--- src/rtl/mem_arbiter.sv ---
// mem_arbiter: two-port round-robin arbiter and sequencer for a multi-cycle memory.
// Port 0 is instruction fetch and port 1 is data load/store.
// The granted access is latched and held on the memory bus until the memory
// raises its completion flag, or until the watchdog expires.
// The owner then gets a one-cycle done pulse, with err on a timeout.
// Ports:
//   clk, rst_n                   clock, asynchronous active-low reset
//   pN_req/we/add/wdata          request side of port N (held until pN_done)
//   pN_rdata/done/err            response side of port N (all registered)
//   mem_add/write_data/read/write  memory command bus (registered, held in ACCESS)
//   mem_read_data, mem_ready_to_read, mem_finished_writing   memory response
module mem_arbiter #(
  parameter int add_width  = 10,
  parameter int data_width = 32,
  parameter int timeout    = 15
) (
  input  logic                  clk,
  input  logic                  rst_n,
  input  logic                  p0_req,
  input  logic                  p0_we,
  input  logic [add_width-1:0]  p0_add,
  input  logic [data_width-1:0] p0_wdata,
  output logic [data_width-1:0] p0_rdata,
  output logic                  p0_done,
  output logic                  p0_err,
  input  logic                  p1_req,
  input  logic                  p1_we,
  input  logic [add_width-1:0]  p1_add,
  input  logic [data_width-1:0] p1_wdata,
  output logic [data_width-1:0] p1_rdata,
  output logic                  p1_done,
  output logic                  p1_err,
  output logic [add_width-1:0]  mem_add,
  output logic [data_width-1:0] mem_write_data,
  output logic                  mem_read,
  output logic                  mem_write,
  input  logic [data_width-1:0] mem_read_data,
  input  logic                  mem_ready_to_read,
  input  logic                  mem_finished_writing
);
  typedef enum logic [1:0] {IDLE, ACCESS, RESP} state_t;

  localparam logic [3:0] TO = 4'(timeout);

  state_t                state, state_nxt;
  logic                  owner, owner_nxt;
  logic                  last_grant, last_grant_nxt;
  logic [3:0]            wait_cnt, wait_cnt_nxt;
  logic [add_width-1:0]  mem_add_nxt;
  logic [data_width-1:0] mem_write_data_nxt;
  logic                  mem_read_nxt, mem_write_nxt;
  logic [data_width-1:0] p0_rdata_nxt, p1_rdata_nxt;
  logic                  p0_done_nxt, p1_done_nxt, p0_err_nxt, p1_err_nxt;
  logic                  win, flag;

  always_ff @(posedge clk or negedge rst_n) begin
    if (!rst_n) begin
      state          <= IDLE;
      owner          <= 1'b0;
      last_grant     <= 1'b1;   // so the first tie goes to port 0
      wait_cnt       <= '0;
      mem_add        <= '0;
      mem_write_data <= '0;
      mem_read       <= 1'b0;
      mem_write      <= 1'b0;
      p0_rdata       <= '0;
      p1_rdata       <= '0;
      p0_done        <= 1'b0;
      p1_done        <= 1'b0;
      p0_err         <= 1'b0;
      p1_err         <= 1'b0;
    end else begin
      state          <= state_nxt;
      owner          <= owner_nxt;
      last_grant     <= last_grant_nxt;
      wait_cnt       <= wait_cnt_nxt;
      mem_add        <= mem_add_nxt;
      mem_write_data <= mem_write_data_nxt;
      mem_read       <= mem_read_nxt;
      mem_write      <= mem_write_nxt;
      p0_rdata       <= p0_rdata_nxt;
      p1_rdata       <= p1_rdata_nxt;
      p0_done        <= p0_done_nxt;
      p1_done        <= p1_done_nxt;
      p0_err         <= p0_err_nxt;
      p1_err         <= p1_err_nxt;
    end
  end

  always_comb begin
    state_nxt          = state;
    owner_nxt          = owner;
    last_grant_nxt     = last_grant;
    wait_cnt_nxt       = wait_cnt;
    mem_add_nxt        = mem_add;
    mem_write_data_nxt = mem_write_data;
    mem_read_nxt       = mem_read;
    mem_write_nxt      = mem_write;
    p0_rdata_nxt       = p0_rdata;
    p1_rdata_nxt       = p1_rdata;
    p0_done_nxt        = 1'b0;
    p1_done_nxt        = 1'b0;
    p0_err_nxt         = 1'b0;
    p1_err_nxt         = 1'b0;
    // a lone requester wins; on a tie the port that did not win last time wins
    win  = (p0_req && p1_req) ? ~last_grant : p1_req;
    flag = mem_read ? mem_ready_to_read : mem_finished_writing;
    case (state)
      IDLE: begin
        mem_read_nxt  = 1'b0;
        mem_write_nxt = 1'b0;
        if (p0_req || p1_req) begin
          owner_nxt          = win;
          last_grant_nxt     = win;
          mem_add_nxt        = win ? p1_add : p0_add;
          mem_write_data_nxt = win ? p1_wdata : p0_wdata;
          mem_read_nxt       = win ? ~p1_we : ~p0_we;
          mem_write_nxt      = win ? p1_we : p0_we;
          wait_cnt_nxt       = '0;
          state_nxt          = ACCESS;
        end
      end
      ACCESS: begin
        wait_cnt_nxt = wait_cnt + 4'd1;
        // at wait_cnt==0 the flag may still be left over from the previous access
        if (wait_cnt != 4'd0 && flag) begin
          if (mem_read) begin
            if (owner) p1_rdata_nxt = mem_read_data;
            else       p0_rdata_nxt = mem_read_data;
          end
          mem_read_nxt  = 1'b0;
          mem_write_nxt = 1'b0;
          p0_done_nxt   = ~owner;
          p1_done_nxt   = owner;
          state_nxt     = RESP;
        end else if (wait_cnt == TO) begin
          mem_read_nxt  = 1'b0;
          mem_write_nxt = 1'b0;
          p0_done_nxt   = ~owner;
          p1_done_nxt   = owner;
          p0_err_nxt    = ~owner;
          p1_err_nxt    = owner;
          state_nxt     = RESP;
        end
      end
      RESP: begin
        wait_cnt_nxt = '0;
        state_nxt    = IDLE;
      end
      default: state_nxt = IDLE;
    endcase
  end
endmodule
--- config.mk ---
export PLATFORM = ihp-sg13g2
export DESIGN_NAME = mem_arbiter
export DESIGN_NICKNAME = d
export VERILOG_FILES = /design/src/rtl/mem_arbiter.sv
export SDC_FILE = /design/constraint.sdc
export NUM_CORES = 1
export LEC_CHECK = 0
export ABC_AREA = 0
export CAP_MARGIN = 20
export CORE_MARGIN = 20
export CORE_UTILIZATION = 35
export CTS_CLUSTER_DIAMETER = 50
export DETAILED_ROUTE_END_ITERATION = 8
export DONT_BUFFER_PORTS = 1
export PLACE_DENSITY = 0.53
export SYNTH_ARGS = -nofsm -noshare
export SYNTH_HDL_FRONTEND = slang
export SYNTH_SLANG_ARGS = --single-unit
--- constraint.sdc ---
create_clock -name clk -period 3.86 [get_ports clk]
set_clock_uncertainty 0.2 [all_clocks]
set_input_delay 0.579 -clock clk [delete_from_list [all_inputs] [get_ports clk]]
set_output_delay 0.579 -clock clk [all_outputs]
set_load 0.03 [all_outputs]
==> impl_metrics.py, run 1 <==
metrics = {
    "status": {
        "status": "complete, but fails checks",
        "violations": "fanout limit",
    },
    "critical_path": {
        "cp.buffers_inverters": 4,
        "cpLargestDelayFamily": "buffers and inverters",
        "r2r-start": "state[1]",
        "start_kind": "flip-flop",
        "regToRegEndpoint": "p0_rdata[11]",
        "r2r_slack_ns": 1.81,
        "crit_slowest_cell": "nor4_2",
        "rr_worst_depth": 7,
        "end_kind": "flip-flop",
        "crit_chain": "buf_1 -> inv_8 -> nand2_2 -> nor4_2 -> buf_1 -> buf_1 -> mux2_1",
        "critPathMaxFanout": 8,
        "max_stage_delay_ns": 0.34,
        "cpMostUsedCell": "buf_1",
        "cp.required_ns": 3.90,
        "criticalPathCategory": "reg2reg",
        "crit_arrival_ns": 2.09,
    },
    "global_route": {
        "gr-total-overflow": 0,
        "grt_use_metal4_pct": 0,
        "grt_antenna_before_repair": 0,
        "grt_busiest_layer": "Metal2",
        "grt_pass1_wl_um": 29000,
        "grt_util_all_layers_pct": 6.63,
        "grt_pass1_vias": 3541,
        "grt_util_metal3_pct": 12.3,
        "grt_max_degree": 121,
        "metal2_usage_pct": 14.4,
    },
    "clock_tree": {
        "cts_buffers": 49,
        "postCtsSetupRepairBufs": 0,
        "cts-hold-fix-buffers": 0,
        "cts_tree": "done",
        "h-tree-depth": 5,
        "clock-root-buffer": "buf_8",
        "clock_path_buffers": 3,
        "clkSinkCount": 120,
        "clk_latency_ns": 0.36,
        "clk_pin_slew_ns": 0.02,
        "post_cts_resize_count": 0,
    },
    "detailed_routing": {
        "firstDrtPassIters": 4,
        "drtIter0Drc": 125,
        "wirelength_um": 19900,
        "ant_nets": 0,
        "vias": 3220,
        "post_drt_wl_per_cell_um": 42.9,
        "drcViolationCount": 0,
        "vias_per_cell": 6.92,
    },
    "yosys": {
        "synth-main-ff-cell": "dfrbpq_1",
        "synth.distinct_cells": 27,
        "syn_area_per_cell_um2": 22.8,
        "yosysWarnings": 1,
        "syn_inst": 399,
        "synth_seq_cells": 120,
        "syn_nets": 523,
        "syn_area_um2": 9080,
        "seq_area_frac_synth_pct": 64.8,
    },
    "floorplan": {
        "io_pins": 236,
        "rows": 41,
        "nWellTaps": 0,
        "die_height_um": 201,
        "start_util_pct": 36.4,
        "core_um2": 24900,
        "die_w_um": 201,
        "die_area_um2": 40400,
    },
    "final_layout": {
        "area_growth_pct": 16.1,
        "final_cell_area_um2": 10500,
        "layout.nets": 583,
        "final_core_util_pct": 42.3,
        "final_common_cell": "dfrbpq_1",
        "antenna_cells": 0,
        "drive_gt1_share_pct": 11.6,
        "mostFrequentLayoutCells": "120 x dfrbpq_1, 66 x mux2_1, 52 x inv_1",
    },
    "timing": {
        "finalMaxSlewViolations": 0,
        "rsz0062_at_grt": "no",
        "period_share_pct": 53.2,
        "fmax_mhz": 487,
        "setup_ws_ns": 1.81,
        "fin_crit_ns": 2.05,
        "setup_total_negative_slack_ns": 0,
        "worst_pin_slew_ns": 0.412,
        "hold_viol": 0,
        "drv_fanout": 1,
        "slew_headroom_pct": 83.6,
        "finalSetupViolations": 0,
    },
    "placement": {
        "portBuffers": 0,
        "place_area_um2": 8990,
        "hpwl_um": 15300,
        "place.gp.congestion": 0.636,
        "place_ws_ns": 1.73,
    },
    "pwr": {
        "p_leak_nw": 981,
        "switching_share_pct": 28.5,
        "p_seq_share_pct": 58.1,
        "p_int_mw": 4.09,
        "p_clk_share_pct": 30.0,
        "vdd_drop_max_uv": 5570,
        "powerDensity_nw_per_um2": 543,
        "p_comb_share_pct": 11.9,
        "switchingPower_mw": 1.63,
    },
    "min_path": {
        "hold_class": "reg2reg",
        "holdPathEnd": "last_grant",
        "hold_depth": 2,
        "hp-start": "last_grant",
    },
    "job": {
        "max_cap_violations": 0,
    },
}
==> cell usage after synthesis, types with 2 or more instances <==
cell,n,area [um^2]
nand4_1,5,54.4
a21oi_1,4,36.3
buf_8,7,165
nor4_2,2,43.5
buf_1,15,109
dfrbpq_1,120,5880
nor2_1,9,65.3
o21ai_1,51,463
mux2_1,66,1200
nand2_1,6,43.5
nand3_1,9,81.6
nor3_1,3,27.2
a21o_1,2,25.4
and2_1,2,18.1
nor2b_1,2,18.1
a22oi_1,42,456
inv_1,44,240
==> registers in the layout (all words and copies together), names as in the netlist <==
name,cells
p0_rdata,32
mem_write,1
owner,1
mem_add,10
p0_err,1
wait_cnt,4
p1_rdata,32
p1_err,1
p0_done,1
last_grant,1
p1_done,1
mem_read,1
mem_write_data,32
state,2
==> metrics by stage <==
stage | hold slack (ns) | instances | power, mW
2_1_floorplan | 0.0788 | 399 | 3.77
3_3_place_gp | 0.0981 | 408 | 4.01
3_5_place_dp | 0.107 | 408 | 4.03
4_1_cts | 0.103 | 465 | 5.76
5_1_grt | 0.103 | 465 | 5.97
6_report | 0.107 | 465 | 5.72
==> worst max-delay path by stage <==
| stage | cells after the start | endpoint | slack (ns) | startpoint |
|---|---|---|---|---|
| 6_report | 7 | p0_rdata[11] | 1.81 | state[1] |
| 3_3_place_gp | 5 | p0_rdata[19] | 1.81 | mem_ready_to_read |
| 3_5_place_dp | 5 | p0_rdata[11] | 1.73 | mem_ready_to_read |
| 5_1_grt | 7 | p0_rdata[3] | 1.69 | state[1] |
| 4_1_cts | 7 | p0_rdata[11] | 1.82 | state[1] |
| 2_1_floorplan | 4 | p0_rdata[0] | 2.23 | mem_ready_to_read |
==> power by group through the flow <==
| stage | logic (mW) | clock network, mW | registers [mW] |
|---|---|---|---|
| 2_1_floorplan | 0.587 | 0 | 3.18 |
| 3_3_place_gp | 0.651 | 0 | 3.36 |
| 3_5_place_dp | 0.689 | 0 | 3.34 |
| 4_1_cts | 0.679 | 1.74 | 3.35 |
| 5_1_grt | 0.767 | 1.82 | 3.39 |
| 6_report | 0.681 | 1.71 | 3.33 |
==> worst reg2reg max path: cells and delay by family, from the launching register on <==
family        cells  stage delay (ns)
simple gates      2             0.43
flops             1             0.23
mux               1             0.22
buf+inv           4             0.84
==> layout make-up <==
| class | instances | area (um^2) |
|---|---|---|
| fill | 1434 | 14400 |
| sequential | 120 | 5880 |
| multi-input combinational | 210 | 2610 |
| clock buffer | 49 | 1500 |
| inverter | 45 | 258 |
| timing repair buffer | 33 | 240 |
| clock inverter | 8 | 43.5 |
==> logic make-up (layout without fill, tap and decap cells) <==
family	after synthesis	after routing	share of synthesized area [%]
multiplexers	66	66	13.2
buffers and inverters	69	135	6.46
flip-flops	120	120	64.8
AO/OA/AOI/OAI	99	99	10.8
AND/OR/NAND/NOR	45	45	4.78
==> per-layer routing <==
metal | vias to the layer above | share of wire [%] | routed length [um]
Metal1 | 1625 | - | -
Metal2 | 1542 | 46 | 9170
Metal3 | 53 | 53 | 10600
Metal4 | 0 | 1.1 | 210
Metal5 | - | 0 | 0
Note: power is estimated with default switching activity, not from simulation.
==> inputs of run 2 (changes only) <==
--- a/config.mk
+++ b/config.mk
@@ -12,7 +12,7 @@
 export CTS_CLUSTER_DIAMETER = 50
 export DETAILED_ROUTE_END_ITERATION = 8
 export DONT_BUFFER_PORTS = 1
-export PLACE_DENSITY = 0.53
+export PLACE_DENSITY = 0.55
 export SYNTH_ARGS = -nofsm -noshare
 export SYNTH_HDL_FRONTEND = slang
 export SYNTH_SLANG_ARGS = --single-unit
==> constraint.sdc (replaced) <==
create_clock -name clk -period 1.85 [get_ports clk]
set_clock_uncertainty 0.2 [all_clocks]
set_input_delay 0.2775 -clock clk [delete_from_list [all_inputs] [get_ports clk]]
set_output_delay 0.2775 -clock clk [all_outputs]
set_load 0.03 [all_outputs]
==> run 2 against run 1 <==
The run ends with hold timing, fanout limit unresolved. Sequential share of layout area shrank 9.7 points. Highest routed layer is now Metal5. Global-route usage grew 0.89 points. Critical path depth grew 1. Clock power grew 110%. Cell area grew 21%. Critical endpoint is now mem_write_data[23]. Die area is the same.
==> impl_metrics.py, run 2 (synthesized netlist as in run 1, its figures left out) <==
metrics = {
    "clock_tree": {
        "cts_buffers": 49,
        "clkSinkCount": 120,
        "clk_latency_ns": 0.36,
        "clock-root-buffer": "buf_8",
        "cts_tree": "done",
        "h-tree-depth": 5,
        "clock_path_buffers": 3,
        "clk_pin_slew_ns": 0.03,
    },
    "pwr": {
        "switchingPower_mw": 3.62,
        "p_comb_share_pct": 16.1,
        "switching_share_pct": 28.7,
        "p_clk_share_pct": 28.6,
        "p_int_mw": 8.99,
        "powerDensity_nw_per_um2": 989,
        "total_power_mw": 12.6,
        "p_seq_share_pct": 55.3,
        "vdd_drop_max_uv": 9230,
        "p_leak_nw": 906,
    },
    "final_layout": {
        "fillers": 1219,
        "area_growth_pct": 40.4,
        "drive_gt1_share_pct": 11.2,
        "mostFrequentLayoutCells": "127 x dlygate4sd3_1, 119 x dfrbpq_1, 66 x mux2_1",
        "antenna_cells": 0,
        "layout.nets": 718,
        "final_common_cell": "dlygate4sd3_1",
        "largestRegisters": "mem_write_data (32), p0_rdata (32), p1_rdata (32)",
        "final_cell_area_um2": 12700,
    },
    "detailed_routing": {
        "vias": 4076,
        "vias_per_cell": 6.79,
        "drcViolationCount": 0,
        "wirelength_um": 24600,
        "post_drt_wl_per_cell_um": 41.0,
        "ant_nets": 0,
        "drtIter0Drc": 219,
        "firstDrtPassIters": 4,
    },
    "min_path": {
        "hold_class": "in2async",
    },
    "critical_path": {
        "crit_slowest_cell": "dlygate4sd3_1",
        "r2r-start": "state[0]",
        "regToRegEndpoint": "mem_write_data[23]",
        "max_stage_delay_ns": 0.41,
        "criticalPathCategory": "reg2reg",
        "end_kind": "flip-flop",
        "rr_worst_depth": 8,
        "start_kind": "flip-flop",
        "crit_path_end": "mem_write_data[23]",
        "cpMostUsedCell": "o21ai_1",
        "crit_arrival_ns": 1.81,
        "critPathMaxFanout": 8,
        "crit_chain": "buf_4 -> nor2_1 -> nor2b_2 -> o21ai_1 -> buf_8 -> buf_1 -> o21ai_1 -> dlygate4sd3_1",
        "crit_path_start": "state[0]",
        "cp.required_ns": 1.89,
        "r2r_slack_ns": 0.08,
    },
    "job": {
        "max_cap_violations": 0,
    },
    "timing": {
        "slew_headroom_pct": 89.5,
        "fmax_mhz": 564,
        "finalSetupViolations": 0,
        "period_share_pct": 95.8,
        "fin_crit_ns": 1.77,
        "finalMaxSlewViolations": 0,
        "rsz0062_at_grt": "no",
        "hold_viol": 120,
        "setup_total_negative_slack_ns": 0,
        "worst_pin_slew_ns": 0.264,
        "drv_fanout": 1,
        "hold_ws_ns": -0.172,
    },
    "global_route": {
        "grt_pass1_vias": 4007,
        "grt_util_all_layers_pct": 7.53,
        "grt_antenna_before_repair": 0,
        "grt_pass1_wl_um": 33200,
        "gr-total-overflow": 0,
        "grt_max_degree": 121,
    },
    "floorplan": {
        "die_height_um": 201,
        "nWellTaps": 0,
        "start_util_pct": 36.4,
        "core_um2": 24900,
        "rows": 41,
        "die_area_um2": 40400,
        "die_w_um": 201,
        "io_pins": 236,
    },
    "status": {
        "status": "complete, but fails checks",
        "violations": "hold timing, fanout limit",
    },
    "placement": {
        "portBuffers": 0,
        "place.gp.congestion": 0.628,
        "hpwl_um": 15400,
        "place_area_um2": 9090,
    },
}
## run 2: final cells by class
cell class / count / area, um^2 / share of cell area (%)
flip-flops and latches: 120 / 5880 / 46.1
multi-input cells: 210 / 2620 / 20.5
repair buffers: 168 / 2450 / 19.2
clock inverters: 8 / 43.5 / 0.342
clock buffers: 49 / 1500 / 11.8
inverters: 45 / 258 / 2.02
## run 2: how the worst min path moves through the flow
| stage | slack [ns] | endpoint | startpoint | cells past startpoint |
|---|---|---|---|---|
| global route | -0.16 | mem_write_data[28] | rst_n | 0 |
| global placement | 0.1 | last_grant | last_grant | 2 |
| CTS | -0.17 | mem_write_data[18] | p1_wdata[18] | 2 |
| floorplan | 0.08 | last_grant | last_grant | 2 |
| detailed placement | 0.09 | last_grant | last_grant | 2 |
| finish | -0.17 | mem_add[8] | rst_n | 0 |
## run 2: per-layer routing
metal	vias up	routed length (um)	global-route usage, %	part of all wire, %
Metal1	1900	-	-	-
Metal2	1999	11700	17.4	47
Metal4	2	1010	0.309	4.1
Metal5	-	4	0	0.016
Metal3	175	11900	12.9	48
## run 2: timing repair
| item | in CTS | in global routing |
|---|---|---|
| endpoints found under the hold margin | 235 | 112 |
| hold buffers | 101 | 26 |
| setup buffers | 0 | 3 |
| gates resized for setup | 0 | 5 |
| setup endpoints to repair | 0 | 15 |
## run 2: critical path: cells and delay by family, from the launching register on
family | cells | cell delay (ns)
buffers and inverters | 4 | 0.77
AOI/OAI and AO/OA | 2 | 0.26
and+or+nand+nor | 2 | 0.22
DFF | 1 | 0.22
## run 2: through the flow
| step | utilization, % | worst slack, ns | cells |
|---|---|---|---|
| after floorplan | - | 0.460 | 399 |
| after global placement | 36.5 | 0.278 | 413 |
| after detailed placement | 36.5 | 0.212 | 413 |
| after CTS | 49.3 | 0.00923 | 571 |
| after global routing | 51.2 | 0.0104 | 600 |
| final | 51.2 | 0.0777 | 600 |
## run 2: power groups by stage
stage	clock network (mW)	registers (mW)	logic (mW)
floorplan	0	6.63	1.22
detailed placement	0	6.99	1.47
global route	3.77	7.10	2.20
global placement	0	7.01	1.41
finish	3.60	6.98	2.03
CTS	3.61	6.99	1.87
==> inputs of run 3 (changes only) <==
--- a/config.mk
+++ b/config.mk
@@ -12,7 +12,8 @@
 export CTS_CLUSTER_DIAMETER = 50
 export DETAILED_ROUTE_END_ITERATION = 8
 export DONT_BUFFER_PORTS = 1
-export PLACE_DENSITY = 0.55
+export PLACE_DENSITY = 0.53
+export SETUP_SLACK_MARGIN = 0.3
 export SYNTH_ARGS = -nofsm -noshare
 export SYNTH_HDL_FRONTEND = slang
 export SYNTH_SLANG_ARGS = --single-unit
==> constraint.sdc (replaced) <==
create_clock -name clk -period 1.81 [get_ports clk]
set_clock_uncertainty 0.2 [all_clocks]
set_input_delay 0.2715 -clock clk [delete_from_list [all_inputs] [get_ports clk]]
set_output_delay 0.2715 -clock clk [all_outputs]
set_load 0.03 [all_outputs]
==> run 3 against run 2 <==
The flow still finishes with violations (hold timing, fanout limit). Register-to-register slack improved by 0.31 ns. Utilization barely moved. Clock-buffer cell count did not move. Combinational power fell by 11%. Worst setup slack improved by 0.26 ns. Largest power group unchanged. First-iteration DRC count rose by 20%. Cell count did not move. Cell area barely moved. Total power fell by 0.13%. Critical path depth fell by 1.
==> impl_metrics.py, run 3 (synthesized netlist as in run 1, its figures left out) <==
metrics = {
    "critical_path": {
        "crit_path_end": "mem_write_data[13]",
        "crit_chain": "dlygate4sd3_1 -> nor2_1 -> nand2b_1 -> buf_4 -> buf_1 -> a22oi_1 -> o21ai_1",
        "r2r_slack_ns": 0.39,
        "end_kind": "flip-flop",
        "regToRegEndpoint": "mem_write",
        "crit_arrival_ns": 1.49,
        "start_kind": "input port",
        "criticalPathCategory": "in2reg",
        "r2r-start": "state[1]",
        "cp.required_ns": 1.83,
        "crit_slowest_cell": "dlygate4sd3_1",
        "rr_worst_depth": 5,
        "critPathMaxFanout": 8,
        "crit_path_start": "p0_req",
        "max_stage_delay_ns": 0.39,
    },
    "clock_tree": {
        "clk_latency_ns": 0.37,
        "h-tree-depth": 5,
        "clock_path_buffers": 3,
        "clkSinkCount": 120,
        "cts_tree": "done",
        "clk_pin_slew_ns": 0.03,
        "cts_buffers": 49,
        "clock-root-buffer": "buf_8",
    },
    "placement": {
        "hpwl_um": 15500,
        "dp_cells": 413,
        "place_ws_ns": 0.146,
        "portBuffers": 0,
        "place.gp.congestion": 0.639,
        "place_area_um2": 9080,
    },
    "floorplan": {
        "start_util_pct": 36.4,
        "nWellTaps": 0,
        "core_um2": 24900,
        "die_w_um": 201,
        "die_area_um2": 40400,
        "die_height_um": 201,
        "rows": 41,
        "io_pins": 236,
    },
    "global_route": {
        "grt_antenna_before_repair": 0,
        "grt_util_all_layers_pct": 7.42,
        "gr-total-overflow": 0,
        "grt_max_degree": 121,
        "grt_pass1_vias": 4104,
        "grt_pass1_wl_um": 32800,
    },
    "timing": {
        "period_share_pct": 81.3,
        "hold_ws_ns": -0.185,
        "setup_total_negative_slack_ns": 0,
        "fmax_mhz": 679,
        "fin_crit_ns": 1.47,
        "drv_fanout": 1,
        "hold_viol": 120,
        "rsz0062_at_grt": "no",
        "finalMaxSlewViolations": 0,
        "setup_ws_ns": 0.338,
        "slew_headroom_pct": 86.6,
        "finalSetupViolations": 0,
        "worst_pin_slew_ns": 0.337,
    },
    "status": {
        "status": "complete, but fails checks",
        "violations": "hold timing, fanout limit",
    },
    "detailed_routing": {
        "wirelength_um": 24000,
        "drcViolationCount": 0,
        "vias_per_cell": 6.75,
        "vias": 4049,
        "post_drt_wl_per_cell_um": 40.0,
        "drtIter0Drc": 262,
        "firstDrtPassIters": 4,
        "ant_nets": 0,
    },
    "pwr": {
        "switchingPower_mw": 3.63,
        "vdd_drop_max_uv": 8270,
        "p_comb_share_pct": 14.3,
        "switching_share_pct": 28.8,
        "p_leak_nw": 904,
        "p_int_mw": 8.97,
        "p_clk_share_pct": 29.1,
        "p_seq_share_pct": 56.6,
        "powerDensity_nw_per_um2": 989,
    },
    "job": {
        "max_cap_violations": 0,
    },
    "min_path": {
        "hold_class": "in2async",
    },
    "final_layout": {
        "final_cells": 600,
        "final_common_cell": "dlygate4sd3_1",
        "antenna_cells": 0,
        "drive_gt1_share_pct": 12.5,
        "final_cell_area_um2": 12700,
        "layout.nets": 718,
        "area_growth_pct": 40.3,
        "fillers": 1240,
        "largestRegisters": "mem_write_data (32), p0_rdata (32), p1_rdata (32)",
        "mostFrequentLayoutCells": "124 x dlygate4sd3_1, 118 x dfrbpq_1, 66 x mux2_1",
    },
}
==> run 3: changes by cell type in the layout (fill, tap and decap cells not counted), sizes merged <==
cell	delta
dlygate4sd3	-3
buf	+3
==> run 3: worst min path at each step <==
stage | start | endpoint
finish | rst_n | mem_add[2]
global route | rst_n | mem_add[2]
detailed placement | last_grant | last_grant
floorplan | last_grant | last_grant
global placement | last_grant | last_grant
CTS | p1_wdata[31] | mem_write_data[31]
==> run 3: cell type report <==
type / count / area [um^2] / share of cell area, %
Multi-Input combinational cell: 210 / 2620 / 20.5
Clock buffer: 49 / 1500 / 11.8
Sequential cell: 120 / 5880 / 46.2
Clock inverter: 8 / 43.5 / 0.342
Inverter: 45 / 258 / 2.02
Timing Repair Buffer: 168 / 2430 / 19.1
==> run 3: worst max-delay path, delay by kind of cell <==
| kind | cells | cell delay [ns] |
|---|---|---|
| AND/OR/NAND/NOR | 2 | 0.28 |
| AO/OA/AOI/OAI | 2 | 0.22 |
| buffers and inverters | 3 | 0.73 |
==> run 3: repair_timing <==
item	in CTS	in global routing
gates resized for setup	0	3
hold endpoints to repair	222	101
pin swaps	0	1
endpoints found under the setup margin	21	67
hold buffers	101	23
setup buffers	4	2
==> run 3: layer usage <==
| metal | global-route usage, % | routed length [um] |
|---|---|---|
| Metal5 | 0 | 29 |
| Metal4 | 0.221 | 922 |
| Metal3 | 12.9 | 11600 |
| Metal2 | 17.0 | 11400 |
==> run 3: power groups by stage <==
stage	clock network (mW)	logic, mW	registers [mW]
floorplan	0	1.25	6.78
global placement	0	1.42	7.17
detailed placement	0	1.51	7.14
CTS	3.69	1.68	7.14
global route	3.84	1.97	7.24
finish	3.66	1.80	7.13
==> run 3: per-stage QoR <==
step	total power [mW]	hold slack (ns)	utilization, %
after floorplan	8.03	0.0788	-
after global placement	8.59	0.0931	36.4
after detailed placement	8.65	0.104	36.4
after CTS	12.5	-0.172	49.5
after global routing	13.0	-0.189	51.1
final	12.6	-0.185	51.1
